===== src/rtl/simple_alu_pkg.sv =====
// Shared opcode map, flag layout and pipeline payload for simple_alu_pipe.
// Optional build macro ALU_OVF_EXC_EN is consumed by simple_alu_comb.
package simple_alu_pkg;

  localparam int OPC_PKG_W = 8;

  localparam logic [OPC_PKG_W-1:0] OP_NOP   = 8'h00;
  localparam logic [OPC_PKG_W-1:0] OP_ADD   = 8'h01;
  localparam logic [OPC_PKG_W-1:0] OP_ADDU  = 8'h02;
  localparam logic [OPC_PKG_W-1:0] OP_SUB   = 8'h03;
  localparam logic [OPC_PKG_W-1:0] OP_SUBU  = 8'h04;
  localparam logic [OPC_PKG_W-1:0] OP_AND   = 8'h05;
  localparam logic [OPC_PKG_W-1:0] OP_OR    = 8'h06;
  localparam logic [OPC_PKG_W-1:0] OP_XOR   = 8'h07;
  localparam logic [OPC_PKG_W-1:0] OP_NOR   = 8'h08;
  localparam logic [OPC_PKG_W-1:0] OP_SLT   = 8'h09;
  localparam logic [OPC_PKG_W-1:0] OP_SLTU  = 8'h0A;
  localparam logic [OPC_PKG_W-1:0] OP_SLL   = 8'h0B;
  localparam logic [OPC_PKG_W-1:0] OP_SRL   = 8'h0C;
  localparam logic [OPC_PKG_W-1:0] OP_SRA   = 8'h0D;
  localparam logic [OPC_PKG_W-1:0] OP_SLLV  = 8'h0E;
  localparam logic [OPC_PKG_W-1:0] OP_SRLV  = 8'h0F;
  localparam logic [OPC_PKG_W-1:0] OP_SRAV  = 8'h10;
  localparam logic [OPC_PKG_W-1:0] OP_ADDI  = 8'h11;
  localparam logic [OPC_PKG_W-1:0] OP_ADDIU = 8'h12;
  localparam logic [OPC_PKG_W-1:0] OP_ANDI  = 8'h13;
  localparam logic [OPC_PKG_W-1:0] OP_ORI   = 8'h14;
  localparam logic [OPC_PKG_W-1:0] OP_XORI  = 8'h15;
  localparam logic [OPC_PKG_W-1:0] OP_SLTI  = 8'h16;
  localparam logic [OPC_PKG_W-1:0] OP_SLTIU = 8'h17;
  localparam logic [OPC_PKG_W-1:0] OP_LUI   = 8'h18;
  localparam logic [OPC_PKG_W-1:0] OP_MFHI  = 8'h19;
  localparam logic [OPC_PKG_W-1:0] OP_MTHI  = 8'h1A;
  localparam logic [OPC_PKG_W-1:0] OP_MFLO  = 8'h1B;
  localparam logic [OPC_PKG_W-1:0] OP_MTLO  = 8'h1C;

  // flags = {rsvd, dest_wr, rsvd, executed, exception, mispredict}
  localparam int FLAG_MISPRED = 0;
  localparam int FLAG_EXC     = 1;
  localparam int FLAG_EXEC    = 2;
  localparam int FLAG_DEST_WR = 4;

  typedef logic [5:0] flags_t;

  // Payload fields sized for the widest supported build; narrower builds leave
  // the upper bits constant zero.
  localparam int PL_DATA_W = 64;
  localparam int PL_TAG_W  = 16;

  typedef struct packed {
    logic [PL_DATA_W-1:0] result;
    flags_t               flags;
    logic [PL_TAG_W-1:0]  tag;
  } alu_payload_t;

  function automatic flags_t mk_flags(input logic dest_wr, input logic executed,
                                      input logic exc);
    flags_t f;
    f               = '0;
    f[FLAG_DEST_WR] = dest_wr;
    f[FLAG_EXEC]    = executed;
    f[FLAG_EXC]     = exc;
    return f;
  endfunction

endpackage


===== src/rtl/simple_alu_pipe_comb.sv =====
// Pure combinational ALU datapath: opcode + operands -> result, flags.
// ALU_OVF_EXC_EN selects signed-overflow exceptions instead of legacy carry-out.
module simple_alu_comb
  import simple_alu_pkg::*;
#(
  parameter int DATA_W = 32,
  parameter int IMM_W  = 16,
  parameter int OPC_W  = 8
) (
  input  logic [OPC_W-1:0]  opcode_i,
  input  logic [DATA_W-1:0] data1_i,
  input  logic [DATA_W-1:0] data2_i,
  input  logic [IMM_W-1:0]  immd_i,
  output logic [DATA_W-1:0] result_o,
  output flags_t            flags_o
);

  localparam int SH_W = $clog2(DATA_W);

  logic [DATA_W-1:0]    imm_sx, imm_zx, add_b, res;
  logic [DATA_W:0]      add_x, sub_x;
  logic [SH_W-1:0]      sh_i, sh_v;
  logic [OPC_PKG_W-1:0] op;
  logic                 opc_hi_ok, add_exc, sub_exc, is_alu, is_nop, exc;

  assign imm_sx    = {{(DATA_W-IMM_W){immd_i[IMM_W-1]}}, immd_i};
  assign imm_zx    = {{(DATA_W-IMM_W){1'b0}}, immd_i};
  assign op        = opcode_i[OPC_PKG_W-1:0];
  // Opcodes wider than the package map are undefined unless the upper bits are zero
  assign opc_hi_ok = (opcode_i >> OPC_PKG_W) == '0;
  assign sh_i      = immd_i[SH_W-1:0];
  assign sh_v      = data1_i[SH_W-1:0];

  assign add_b = (op == OP_ADDI || op == OP_ADDIU) ? imm_sx : data2_i;
  assign add_x = {1'b0, data1_i} + {1'b0, add_b};
  assign sub_x = {1'b0, data1_i} - {1'b0, data2_i};

`ifdef ALU_OVF_EXC_EN
  assign add_exc = (data1_i[DATA_W-1] == add_b[DATA_W-1]) &&
                   (add_x[DATA_W-1] != data1_i[DATA_W-1]);
  assign sub_exc = (data1_i[DATA_W-1] != data2_i[DATA_W-1]) &&
                   (sub_x[DATA_W-1] != data1_i[DATA_W-1]);
`else
  assign add_exc = add_x[DATA_W];
  assign sub_exc = sub_x[DATA_W];
`endif

  always_comb begin
    res    = '0;
    is_alu = 1'b1;
    is_nop = 1'b0;
    exc    = 1'b0;
    case (op)
      OP_NOP:            begin is_alu = 1'b0; is_nop = 1'b1; end
      OP_ADD, OP_ADDI:   begin res = add_x[DATA_W-1:0]; exc = add_exc; end
      OP_ADDU, OP_ADDIU: res = add_x[DATA_W-1:0];
      OP_SUB:            begin res = sub_x[DATA_W-1:0]; exc = sub_exc; end
      OP_SUBU:           res = sub_x[DATA_W-1:0];
      OP_AND:            res = data1_i & data2_i;
      OP_OR:             res = data1_i | data2_i;
      OP_XOR:            res = data1_i ^ data2_i;
      OP_NOR:            res = ~(data1_i | data2_i);
      OP_SLT:            res = DATA_W'($signed(data1_i) < $signed(data2_i));
      OP_SLTU:           res = DATA_W'(data1_i < data2_i);
      OP_SLL:            res = data1_i << sh_i;
      OP_SRL:            res = data1_i >> sh_i;
      OP_SRA:            res = $unsigned($signed(data1_i) >>> sh_i);
      OP_SLLV:           res = data2_i << sh_v;
      OP_SRLV:           res = data2_i >> sh_v;
      OP_SRAV:           res = $unsigned($signed(data2_i) >>> sh_v);
      OP_ANDI:           res = data1_i & imm_zx;
      OP_ORI:            res = data1_i | imm_zx;
      OP_XORI:           res = data1_i ^ imm_zx;
      OP_SLTI:           res = DATA_W'($signed(data1_i) < $signed(imm_sx));
      OP_SLTIU:          res = DATA_W'(data1_i < imm_sx);
      OP_LUI:            res = {immd_i, {(DATA_W-IMM_W){1'b0}}};
      OP_MFHI, OP_MTHI,
      OP_MFLO, OP_MTLO:  res = data1_i;
      default:           is_alu = 1'b0;
    endcase
    if (!opc_hi_ok) begin
      res    = '0;
      is_alu = 1'b0;
      is_nop = 1'b0;
      exc    = 1'b0;
    end
    result_o = res;
    flags_o  = mk_flags(is_alu, is_alu | is_nop, exc);
  end

endmodule


===== src/rtl/simple_alu_pipe.sv =====
// Elastic PIPE_DEPTH-stage ALU pipeline with valid/ready, flush and sync reset.
// Exception semantics follow ALU_OVF_EXC_EN (see simple_alu_comb).
module simple_alu_pipe
  import simple_alu_pkg::*;
#(
  parameter int DATA_W     = 32,
  parameter int IMM_W      = 16,
  parameter int OPC_W      = 8,
  parameter int TAG_W      = 7,
  parameter int PIPE_DEPTH = 2
) (
  input  logic              clk,
  input  logic              reset,
  input  logic              flush_i,
  input  logic              in_valid_i,
  output logic              in_ready_o,
  input  logic [OPC_W-1:0]  opcode_i,
  input  logic [DATA_W-1:0] data1_i,
  input  logic [DATA_W-1:0] data2_i,
  input  logic [IMM_W-1:0]  immd_i,
  input  logic [TAG_W-1:0]  tag_i,
  output logic              out_valid_o,
  input  logic              out_ready_i,
  output logic [DATA_W-1:0] result_o,
  output logic [5:0]        flags_o,
  output logic [TAG_W-1:0]  tag_o
);

  localparam int LAST = PIPE_DEPTH - 1;

  logic [PIPE_DEPTH-1:0] vld_pipe_q, vld_pipe_d, adv;
  alu_payload_t          pipe_q [PIPE_DEPTH];
  alu_payload_t          pipe_d [PIPE_DEPTH];
  alu_payload_t          in_pl;
  logic [DATA_W-1:0]     alu_res;
  flags_t                alu_flags;
  logic                  s0_free, in_fire;

  simple_alu_comb #(
    .DATA_W (DATA_W),
    .IMM_W  (IMM_W),
    .OPC_W  (OPC_W)
  ) u_alu (
    .opcode_i (opcode_i),
    .data1_i  (data1_i),
    .data2_i  (data2_i),
    .immd_i   (immd_i),
    .result_o (alu_res),
    .flags_o  (alu_flags)
  );

  // Walk from the output back: a stage advances when its downstream slot is free
  always_comb begin
    logic free;
    adv  = '0;
    free = out_ready_i;
    for (int k = LAST; k >= 0; k--) begin
      adv[k] = vld_pipe_q[k] & free;
      free   = ~vld_pipe_q[k] | adv[k];
    end
    s0_free = free;
  end

  assign in_ready_o = reset & (flush_i | s0_free);
  assign in_fire    = in_valid_i & in_ready_o & ~flush_i;

  always_comb begin
    in_pl.result = PL_DATA_W'(alu_res);
    in_pl.flags  = alu_flags;
    in_pl.tag    = PL_TAG_W'(tag_i);
  end

  always_comb begin
    vld_pipe_d = vld_pipe_q;
    for (int k = 0; k < PIPE_DEPTH; k++) pipe_d[k] = pipe_q[k];
    for (int k = 0; k < PIPE_DEPTH; k++)
      if (adv[k]) vld_pipe_d[k] = 1'b0;
    if (in_fire) begin
      vld_pipe_d[0] = 1'b1;
      pipe_d[0]     = in_pl;
    end
    for (int k = 1; k < PIPE_DEPTH; k++) begin
      if (adv[k-1]) begin
        vld_pipe_d[k] = 1'b1;
        pipe_d[k]     = pipe_q[k-1];
      end
    end
    if (flush_i) vld_pipe_d = '0;
  end

  always_ff @(posedge clk) begin
    if (!reset) begin
      vld_pipe_q <= '0;
      for (int k = 0; k < PIPE_DEPTH; k++) pipe_q[k] <= '0;
    end else begin
      vld_pipe_q <= vld_pipe_d;
      for (int k = 0; k < PIPE_DEPTH; k++) pipe_q[k] <= pipe_d[k];
    end
  end

  // Flush wins over a same-cycle output handshake, so hide the valid while it is up
  assign out_valid_o = reset & ~flush_i & vld_pipe_q[LAST];
  assign result_o    = reset ? pipe_q[LAST].result[DATA_W-1:0] : '0;
  assign flags_o     = reset ? pipe_q[LAST].flags : '0;
  assign tag_o       = reset ? pipe_q[LAST].tag[TAG_W-1:0] : '0;

endmodule


===== config.mk =====
export PLATFORM = ihp-sg13g2
export DESIGN_NAME = simple_alu_pipe
export DESIGN_NICKNAME = d
export VERILOG_FILES = /design/src/rtl/simple_alu_pkg.sv /design/src/rtl/simple_alu_pipe_comb.sv /design/src/rtl/simple_alu_pipe.sv
export SDC_FILE = /design/constraint.sdc
export NUM_CORES = 1
export LEC_CHECK = 0
export BUFFER_PORTS_ARGS = -buffer_cell sg13g2_buf_2
export CAP_MARGIN = 20
export CORE_MARGIN = 20
export CORE_UTILIZATION = 50
export CTS_CLUSTER_DIAMETER = 200
export DETAILED_ROUTE_END_ITERATION = 10
export GPL_ROUTABILITY_DRIVEN = 0
export MAX_ROUTING_LAYER = Metal4
export PLACE_DENSITY_LB_ADDON = 0.12
export REMOVE_ABC_BUFFERS = 1
export SYNTH_ARGS = -nofsm -noshare
export SYNTH_HDL_FRONTEND = slang
export SYNTH_SLANG_ARGS = --single-unit
export TNS_END_PERCENT = 100

===== constraint.sdc =====
create_clock -name clk -period 6.61 [get_ports clk]
set_clock_uncertainty 0.15 [all_clocks]
set_input_delay 0.661 -clock clk [delete_from_list [all_inputs] [get_ports clk]]
set_output_delay 0.661 -clock clk [all_outputs]
set_load 0.01 [all_outputs]

==> out/summary.txt, run 1 <==
Status: complete, but fails checks
Failing checks: fanout limit
FF+latch count, synth: 86
Final setup vio count: 0
Largest cells by area after synthesis: mux2_1, dfrbpq_1, nor2_1
Switch Pwr: 0.635 mW
Crit path kind: input pin to flip-flop
Worst reg2reg path depth: 10
Fin nets: 3,071
Clk buf depth: 2
Final Hold Fails: 0
Fin cells: 2,979
Core region area: 59,900 sq um
Global-route wire length before repair: 155,000 um
Post-synth top flop: dfrbpq_1
Clock sinks: 86
R2R Path End: pipe_q[0][40]
Netlist cell types: 35
Dpl ws: 1.92 ns
Required time worst endpoint: 6.63 ns
CP arrival: 4.43 ns
PD cells: 60.8 nW/um^2
Worst-Skew Late Latency: 0.32 ns
CP startpoint: opcode_i[6]
DRT Wirelength: 109,000 um
TritonRoute pass-1 iters: 5
Number of global-route vias before repair: 20,262
Clk root buf: buf_8
Total die area: 82,900 sq um
Share of layout cells above drive strength 1: 5.64%
Worst Path Max Fanout: 8
Slowest CP cell: nand4_1
Leakage power: 1790 nW
Compound-cell area share of the yosys netlist: 24.9%
Crit path top cell by count: o21ai_1
Port buffer count: 143
Slew @ Worst Pin: 0.844 ns
Routed wire length per instance: 36.5 um
Post-route ant nets: 0
Hold Path Origin: pipe_q[0][4]
Max incr delay on CP: 0.60 ns
Hold WS: 0.139 ns
Max_slew headroom: 66.3%
Tap cells: 0
Most common cell in the synthesized netlist: nor2_1
Synth Cell Area: 30,700 sq um
XOR/XNOR Fraction of Synth Area: 4.77%
Crit path cell chain: buf_2 > nor3_1 > nand4_1 > buf_2 > buf_1 > mux2_1 > xnor2_1 > a21o_1 > a221oi_1 > o21ai_1 > a21o_1 > a221oi_1 > nand3b_1 > nand2_2 > o21ai_1 > nand3_1 > o21ai_1 > mux2_1 > a22oi_1
Number of CTS-inserted buffers: 17
Startpoint types: input pin
Max-fanout violation count: 1
Seq pwr share: 36.9%
Number of diodes: 0
Hold buffers post-CTS: 0
Max VDD drop: 1630 uV
RSZ-0062 raised after global routing: no
Mux cell area share after synthesis: 16.1%
CP Capture Type: flip-flop
Post-synthesis cell count: 2,761
Post-CTS Resized: 0
Drt drc: 0
Die Y: 288 um
Gate power share: 35.8%
P_int: 1.37 mW
Simple-Gate Fraction of Synth Area: 30.3%
Post-synth top cells: nor2_1, buf_1, mux2_1
Chip Width: 288 um
Buf/Inv on CP: 3
Synth Area per Inst: 11.1 sq um
Slew Viols, Final: 0
CTS tree: done
Tmin final: 4.41 ns
DRT iter0 DRCs: 2,773
Synth Warn #: 1
Grt total ovfl: 0
Yosys top cell area share: 15.8%
Largest family of logic cells by synthesized area: simple AND/OR/NAND/NOR gates
P&R area growth vs syn: 7.40%
Dpl cells: 2,952
Crit Reg-Reg Startpoint: vld_pipe_q[1]
Largest net degree at the start of global routing: 17
Crit share post-route: 66.7%
Detailed Place HPWL: 92,400 um
Antenna violations before repair: 0
Drt via density: 7.34
Placement Rows: 64
Clock power frac: 27.4%
Setup_tns: 0 ns
Via Count: 21,863
Clk slew on worst S/H paths: 0.03 ns
Post-CTS setup buffers: 0
Hold WC Path Type: flip-flop to flip-flop
GR Util All Layers: 23.0%
Hold path depth: 2
Max-cap viol count: 0
Ports: 147
H-tree depth: 4
Fmax: 227 MHz
Initial Utilization: 51.3%
Post-layout worst setup margin: 2.20 ns
Seq/Total Area, Yosys: 13.7%
Synth area leader: mux2_1
Switching Share: 31.7%
Flop2flop setup slack: 3.79 ns
CP delay by family, top: compound AO/OA/AOI/OAI gates
Final core utilization: 55.1%
WHS Endpoint: pipe_q[0][4]
[routing by layer]
layer | up-vias | GRT usage, % | wire, um
Metal4 | 0 | 1.05 | 13100
Metal1 | 9943 | - | -
Metal5 | - | - | 0
Metal3 | 1788 | 28.9 | 52000
Metal2 | 10132 | 37.6 | 43600
[how the worst max path moves through the flow]
stage	endpoint	slack (ns)	depth (start not counted)
after detailed placement	pipe_q[0][53]	1.92	19
after global routing	pipe_q[0][53]	1.92	19
final	pipe_q[0][53]	2.20	19
after global placement	pipe_q[0][53]	2.03	19
after CTS	pipe_q[0][53]	2.25	19
after floorplan	pipe_q[0][53]	1.33	16
[final cells by class]
class                      instances  area (sq um)
fill                            3731         26900
clock buffer                      17           749
inverter                          79           430
timing repair buffer             447          3510
multi-input combinational       2251         23400
tie                               89           646
clock inverter                    10          54.4
sequential                        86          4210
[power groups by stage]
stage / Sequential (mW) / Combinational [mW] / Clock (mW)
CTS: 0.740 / 0.685 / 0.558
global placement: 0.746 / 0.676 / 0
finish: 0.740 / 0.717 / 0.549
detailed placement: 0.746 / 0.682 / 0
global route: 0.740 / 0.759 / 0.588
floorplan: 0.743 / 0.424 / 0
[flip-flops by register name, summed over array words and instances (netlist names)]
| register | count |
|---|---|
| pipe_q | 84 |
| vld_pipe_q | 2 |
[through the flow]
step | cell area [sq um] | power (mW)
2_1_floorplan | 28700 | 1.17
3_3_place_gp | 32200 | 1.42
3_5_place_dp | 32200 | 1.43
4_1_cts | 33000 | 1.98
5_1_grt | 33000 | 2.09
6_report | 33000 | 2.01
[cell families after synthesis]
kind of cell	count (synthesis)
buffers and inverters	422
muxes	270
xor gates and xnor gates	101
and+or+nand+nor	1128
other	2
DFF	86
AOI/OAI and AO/OA	752
[worst min-delay path, stage by stage, from the launching register on]
cell and delay (ns):
dfrbpq_1 0.18, nand3_1 0.04, o21ai_1 0.04
[placed cells by master (no fill, tap or decap), drive strengths merged]
cell    count
a21o       50
a21oi     253
a221oi     83
a22oi     105
and2      148
and3       10
and4        6
buf       464
dfrbpq     86
inv        89
mux2      267
mux4        3
nand2     245
nand2b     49
nand3      67
nand3b      7
nand4      44
nor2      410
nor2b      39
nor3       61
nor4       10
o21ai     261
or2        17
or3         8
or4         7
tiehi      86
tielo       3
xnor2      82
xor2       19
No activity file was read; power rests on OpenSTA's default activity.
==> run 2: changes to the inputs <==
- ABC_AREA: not set -> 1
- clock period: 6.61 -> 3.9 ns (I/O delays scaled with it)
==> run 2 against run 1 <==
- the flow still finishes with violations (fanout limit)
- hold slack lost 0.026 ns
- combinational power grew 55%
- area after synthesis shrank 1.8%
- flip-flop and latch count is the same
- highest routed layer unchanged
- wire length grew 1.2%
- count of clock-buffer cells in the layout is the same
- critical path type unchanged
- global-route usage grew 0.72 points
- final cell count grew 19%
- largest power group unchanged
- total power grew 64%
==> out/summary.txt, run 2 <==
Status: complete, but fails checks
Failing checks: fanout limit
Tap cells: 0
Crit share post-route: 97.7%
FF+latch count, synth: 86
Worst reg2reg path depth: 11
Clock sinks: 86
Max reg flops: 84
Total die area: 81,600 sq um
Startpoint types: input pin
Core region area: 59,300 sq um
Hold Path Origin: tag_i[1]
Slew Viols, Final: 0
Routed wire length per instance: 31.0 um
Number of global-route vias before repair: 22,055
Max-cap viol count: 0
Clk slew on worst S/H paths: 0.03 ns
Post-synth top cells: nand2_1, inv_1, a21oi_1
Slowest CP cell: nand4_1
Global-route wire length before repair: 158,000 um
Final core utilization: 56.7%
Max-fanout violation count: 1
Setup_tns: 0 ns
Most common cell in the synthesized netlist: nand2_1
Detailed Place HPWL: 94,300 um
Synth Warn #: 1
Via Count: 24,117
Number of diodes: 0
DRT Wirelength: 110,000 um
R2R Path End: pipe_q[0][52]
Post-synthesis cell count: 3,194
H-tree depth: 4
Chip Width: 286 um
Post-synth top flop: dfrbpq_1
Ports: 147
DRT iter0 DRCs: 2,909
Largest cells by area after synthesis: nand2_1, dfrbpq_1, a21oi_1
GR Util All Layers: 23.7%
WHS Endpoint: pipe_q[0][1]
Most flop-heavy register: pipe_q
Max VDD drop: 3950 uV
Number of CTS-inserted buffers: 17
PD cells: 97.8 nW/um^2
Worst-Skew Late Latency: 0.31 ns
Fin nets: 3,643
Area of the multi-input gates: 21,600 sq um
P&R area growth vs syn: 11.6%
Clk root buf: buf_8
Storage cell area: 4210 sq um
Fmax: 263 MHz
Crit path kind: input pin to flip-flop
Synth area leader: nand2_1
Die Y: 286 um
Largest net degree at the start of global routing: 17
Port buffer count: 143
Required time worst endpoint: 3.93 ns
Most frequent cells in the layout: nand2_1, inv_1, a21oi_1
Power Total: 3.29 mW
CP arrival: 3.84 ns
Slew @ Worst Pin: 0.554 ns
Drt via density: 6.79
Biggest regs: pipe_q (84), vld_pipe_q (2)
Final setup vio count: 0
Leakage power: 1680 nW
Drt drc: 0
Commonest non-fill, non-tap cell in the layout: nand2_1
Grt total ovfl: 0
Hold path depth: 3
Yosys top cell area share: 14.2%
Hold WC Path Type: input pin to flip-flop
Hold WS: 0.113 ns
Final Hold Fails: 0
Seq/Total Area, Yosys: 14.0%
Placement Rows: 64
Tmin final: 3.81 ns
Antenna violations before repair: 0
CTS tree: done
RSZ-0062 raised after global routing: yes
Initial Utilization: 50.9%
Max incr delay on CP: 0.22 ns
Synth Cell Area: 30,200 sq um
Crit Reg-Reg Startpoint: vld_pipe_q[1]
Flop2flop setup slack: 1.59 ns
Post-route ant nets: 0
CP Capture Type: flip-flop
Max_slew headroom: 77.9%
Crit path top cell by count: nand2_2
Worst Path Max Fanout: 3
Synth Area per Inst: 9.45 sq um
Share of layout cells above drive strength 1: 6.28%
Clk buf depth: 2
Dpl cells: 3,483
TritonRoute pass-1 iters: 6
Netlist cell types: 35
Fin cells: 3,551
Layout fillers: 3,851
## run 2: layout make-up
cell class | instances | area share (%)
clock buffers | 17 | 2.23
clock inverters | 10 | 0.162
inverters | 435 | 7.08
multi-input cells | 2406 | 64.2
flip-flops and latches | 86 | 12.5
tie cells | 89 | 1.92
repair buffers | 508 | 11.9
## run 2: power breakdown
group	switching (mW)	internal, mW
registers	0.0149	1.26
clock network	0.285	0.622
logic	0.747	0.364
total	1.05	2.24
## run 2: through the flow
stage | setup slack [ns] | instance area [sq um]
6_report | 0.0912 | 33700
3_3_place_gp | -0.128 | 32400
2_1_floorplan | -0.661 | 28800
4_1_cts | 0.0897 | 33300
5_1_grt | -0.233 | 33700
3_5_place_dp | -0.250 | 32400
## run 2: how the worst max path moves through the flow
stage | from | cells after the start | to
2_1_floorplan | opcode_i[6] | 39 | pipe_q[0][17]
3_3_place_gp | opcode_i[0] | 41 | pipe_q[0][17]
3_5_place_dp | opcode_i[0] | 41 | pipe_q[0][17]
4_1_cts | opcode_i[0] | 41 | pipe_q[0][17]
5_1_grt | opcode_i[5] | 41 | pipe_q[0][17]
6_report | opcode_i[0] | 41 | pipe_q[0][17]
## run 2: kinds of logic (layout without fill, tap and decap cells)
family,Yosys count,in the layout,share of synthesized area (%)
other,2,89,0.0481
XOR/XNOR,25,25,1.20
buffers and inverters,700,970,14.6
AND/OR/NAND/NOR,1480,1480,39.9
flip-flops,86,86,14.0
multiplexers,52,52,3.13
AO/OA/AOI/OAI,849,849,27.1
## run 2: metal layers
layer / vias up / wire length, um / GRT usage [%]
Metal5: - / 0 / -
Metal1: 11122 / - / -
Metal4: 0 / 16700 / 1.94
Metal3: 2088 / 51100 / 28.9
Metal2: 10907 / 42200 / 39.0
## run 2: worst max-delay path, delay by kind of cell
family | cells | cell delay (ns)
AO/OA/AOI/OAI | 2 | 0.21
AND/OR/NAND/NOR | 36 | 3.04
buffers and inverters | 3 | 0.21
## run 2: repair_timing
item,4_1_cts,5_1_grt
setup endpoints to repair,0,11
hold endpoints to repair,0,0
setup buffers,0,41
hold buffers,0,0
gates resized for setup,0,22
==> run 3: changes to the inputs <==
- MAX_ROUTING_LAYER: Metal4 -> not set
==> run 3 against run 2 <==
- the run still ends with fanout limit unresolved
- clock power is essentially flat
- total power is 0.22% lower
- sequential power barely moved
- cell area unchanged
- count of clock-buffer cells in the layout unchanged
- first-iteration DRC count shrank 13%
- flip-flop and latch count unchanged
- global-route usage down 6.7 points
- register-to-register slack worse by 0.02 ns
- non-clock buffer count unchanged
- critical path type unchanged
- largest cell class unchanged
- largest power group unchanged
==> out/summary.txt, run 3 (same netlist as run 2, synthesis figures left out) <==
GR Util All Layers: 17.1%
CTS tree: done
Clock power frac: 27.6%
RSZ-0062 raised after global routing: yes
DRT Wirelength: 109,000 um
Clock sinks: 86
Crit share post-route: 98.2%
Ports: 147
Total die area: 81,600 sq um
Status: complete, but fails checks
TritonRoute pass-1 iters: 7
Tmin final: 3.83 ns
Via Count: 23,931
Max-fanout violation count: 1
Worst-Skew Late Latency: 0.30 ns
CP arrival: 3.86 ns
CP Capture Type: flip-flop
Required time worst endpoint: 3.93 ns
P&R area growth vs syn: 11.6%
Worst reg2reg path depth: 11
Biggest regs: pipe_q (84), vld_pipe_q (2)
Chip Width: 286 um
Post-route ant nets: 0
Buf/Inv on CP: 3
Core region area: 59,300 sq um
PD cells: 97.6 nW/um^2
Routed wire length per instance: 30.8 um
Power Total: 3.28 mW
Final core utilization: 56.7%
P_int: 2.24 mW
Most flop-heavy register: pipe_q
Clk root buf: buf_8
Share of layout cells above drive strength 1: 6.28%
Max incr delay on CP: 0.21 ns
Slowest CP cell: nand4_1
Global-route wire length before repair: 156,000 um
Fmax: 261 MHz
Crit path kind: input pin to flip-flop
Switching Share: 31.7%
Number of diodes: 0
Largest net degree at the start of global routing: 17
Grt total ovfl: 0
Max reg flops: 84
Drt drc: 0
Drt via density: 6.74
Final Hold Fails: 0
Switch Pwr: 1.04 mW
Slew @ Worst Pin: 0.577 ns
CP delay by family, top: simple AND/OR/NAND/NOR gates
Hold Path Origin: tag_i[4]
Most frequent cells in the layout: nand2_1, inv_1, a21oi_1
Crit path top cell by count: nand2_2
Antenna violations before repair: 0
Commonest non-fill, non-tap cell in the layout: nand2_1
Final setup vio count: 0
Tap cells: 0
Initial Utilization: 50.9%
H-tree depth: 4
Detailed Place HPWL: 94,300 um
Gate power share: 33.7%
Leakage power: 1680 nW
Failing checks: fanout limit
Clk slew on worst S/H paths: 0.03 ns
Hold WC Path Type: input pin to flip-flop
Port buffer count: 143
Slew Viols, Final: 0
Max VDD drop: 3960 uV
Crit Reg-Reg Startpoint: vld_pipe_q[1]
Clk buf depth: 2
CP startpoint: opcode_i[0]
DRT iter0 DRCs: 2,537
Placement Rows: 64
Hold WS: 0.116 ns
Number of global-route vias before repair: 21,920
Worst Path Max Fanout: 3
Hold path depth: 3
Number of CTS-inserted buffers: 17
Max_slew headroom: 77.0%
Fin nets: 3,643
Seq pwr share: 38.7%
Die Y: 286 um
Worst path depth: 41
Startpoint types: input pin
Max-cap viol count: 0
==> run 3: through the flow <==
stage / cells / setup slack [ns] / setup TNS [ns] / area, sq um
2_1_floorplan: 3016 / -0.661 / -4.81 / 28800
3_3_place_gp: 3483 / -0.128 / -0.399 / 32400
3_5_place_dp: 3483 / -0.250 / -1.32 / 32400
4_1_cts: 3510 / 0.0897 / 0 / 33300
5_1_grt: 3551 / -0.236 / -0.800 / 33700
6_report: 3551 / 0.0720 / 0 / 33700
==> run 3: worst min-delay path: stages <==
cell and delay [ns]:
buf_2 0.06, inv_1 0.03, o21ai_1 0.06
==> run 3: repair_timing <==
action	in CTS	in global routing
resized for setup	0	22
endpoints found under the setup margin	0	11
setup buffers	0	41
hold buffers	0	0
==> run 3: final cells by class <==
type / instances / area [sq um]
Clock inverter: 10 / 54.4
Tie cell: 89 / 646
Multi-Input combinational cell: 2406 / 21600
Clock buffer: 17 / 749
Inverter: 435 / 2380
Sequential cell: 86 / 4210
Timing Repair Buffer: 508 / 4010
Fill cell: 3851 / 25700
==> run 3: worst paths after layout <==
kind	to	slack, ns
hold / removal	pipe_q[0][4]	0.12
hold reg to reg	pipe_q[0][86]	0.13
setup / recovery	pipe_q[0][17]	0.07
setup reg to reg	pipe_q[0][52]	1.57
==> run 3: power groups by stage <==
| stage | registers [mW] | clock network, mW | logic, mW |
|---|---|---|---|
| 6_report | 1.27 | 0.907 | 1.11 |
| 5_1_grt | 1.27 | 0.963 | 1.19 |
| 4_1_cts | 1.27 | 0.931 | 1.04 |
| 3_5_place_dp | 1.28 | 0 | 1.04 |
| 3_3_place_gp | 1.28 | 0 | 1.02 |
| 2_1_floorplan | 1.28 | 0 | 0.602 |
==> run 3: per-layer routing <==
layer / global-route usage, % / wire length (um)
Metal5: 0.673 / 2270
Metal4: 3.59 / 16500
Metal3: 27.9 / 48300
Metal2: 37.3 / 42300
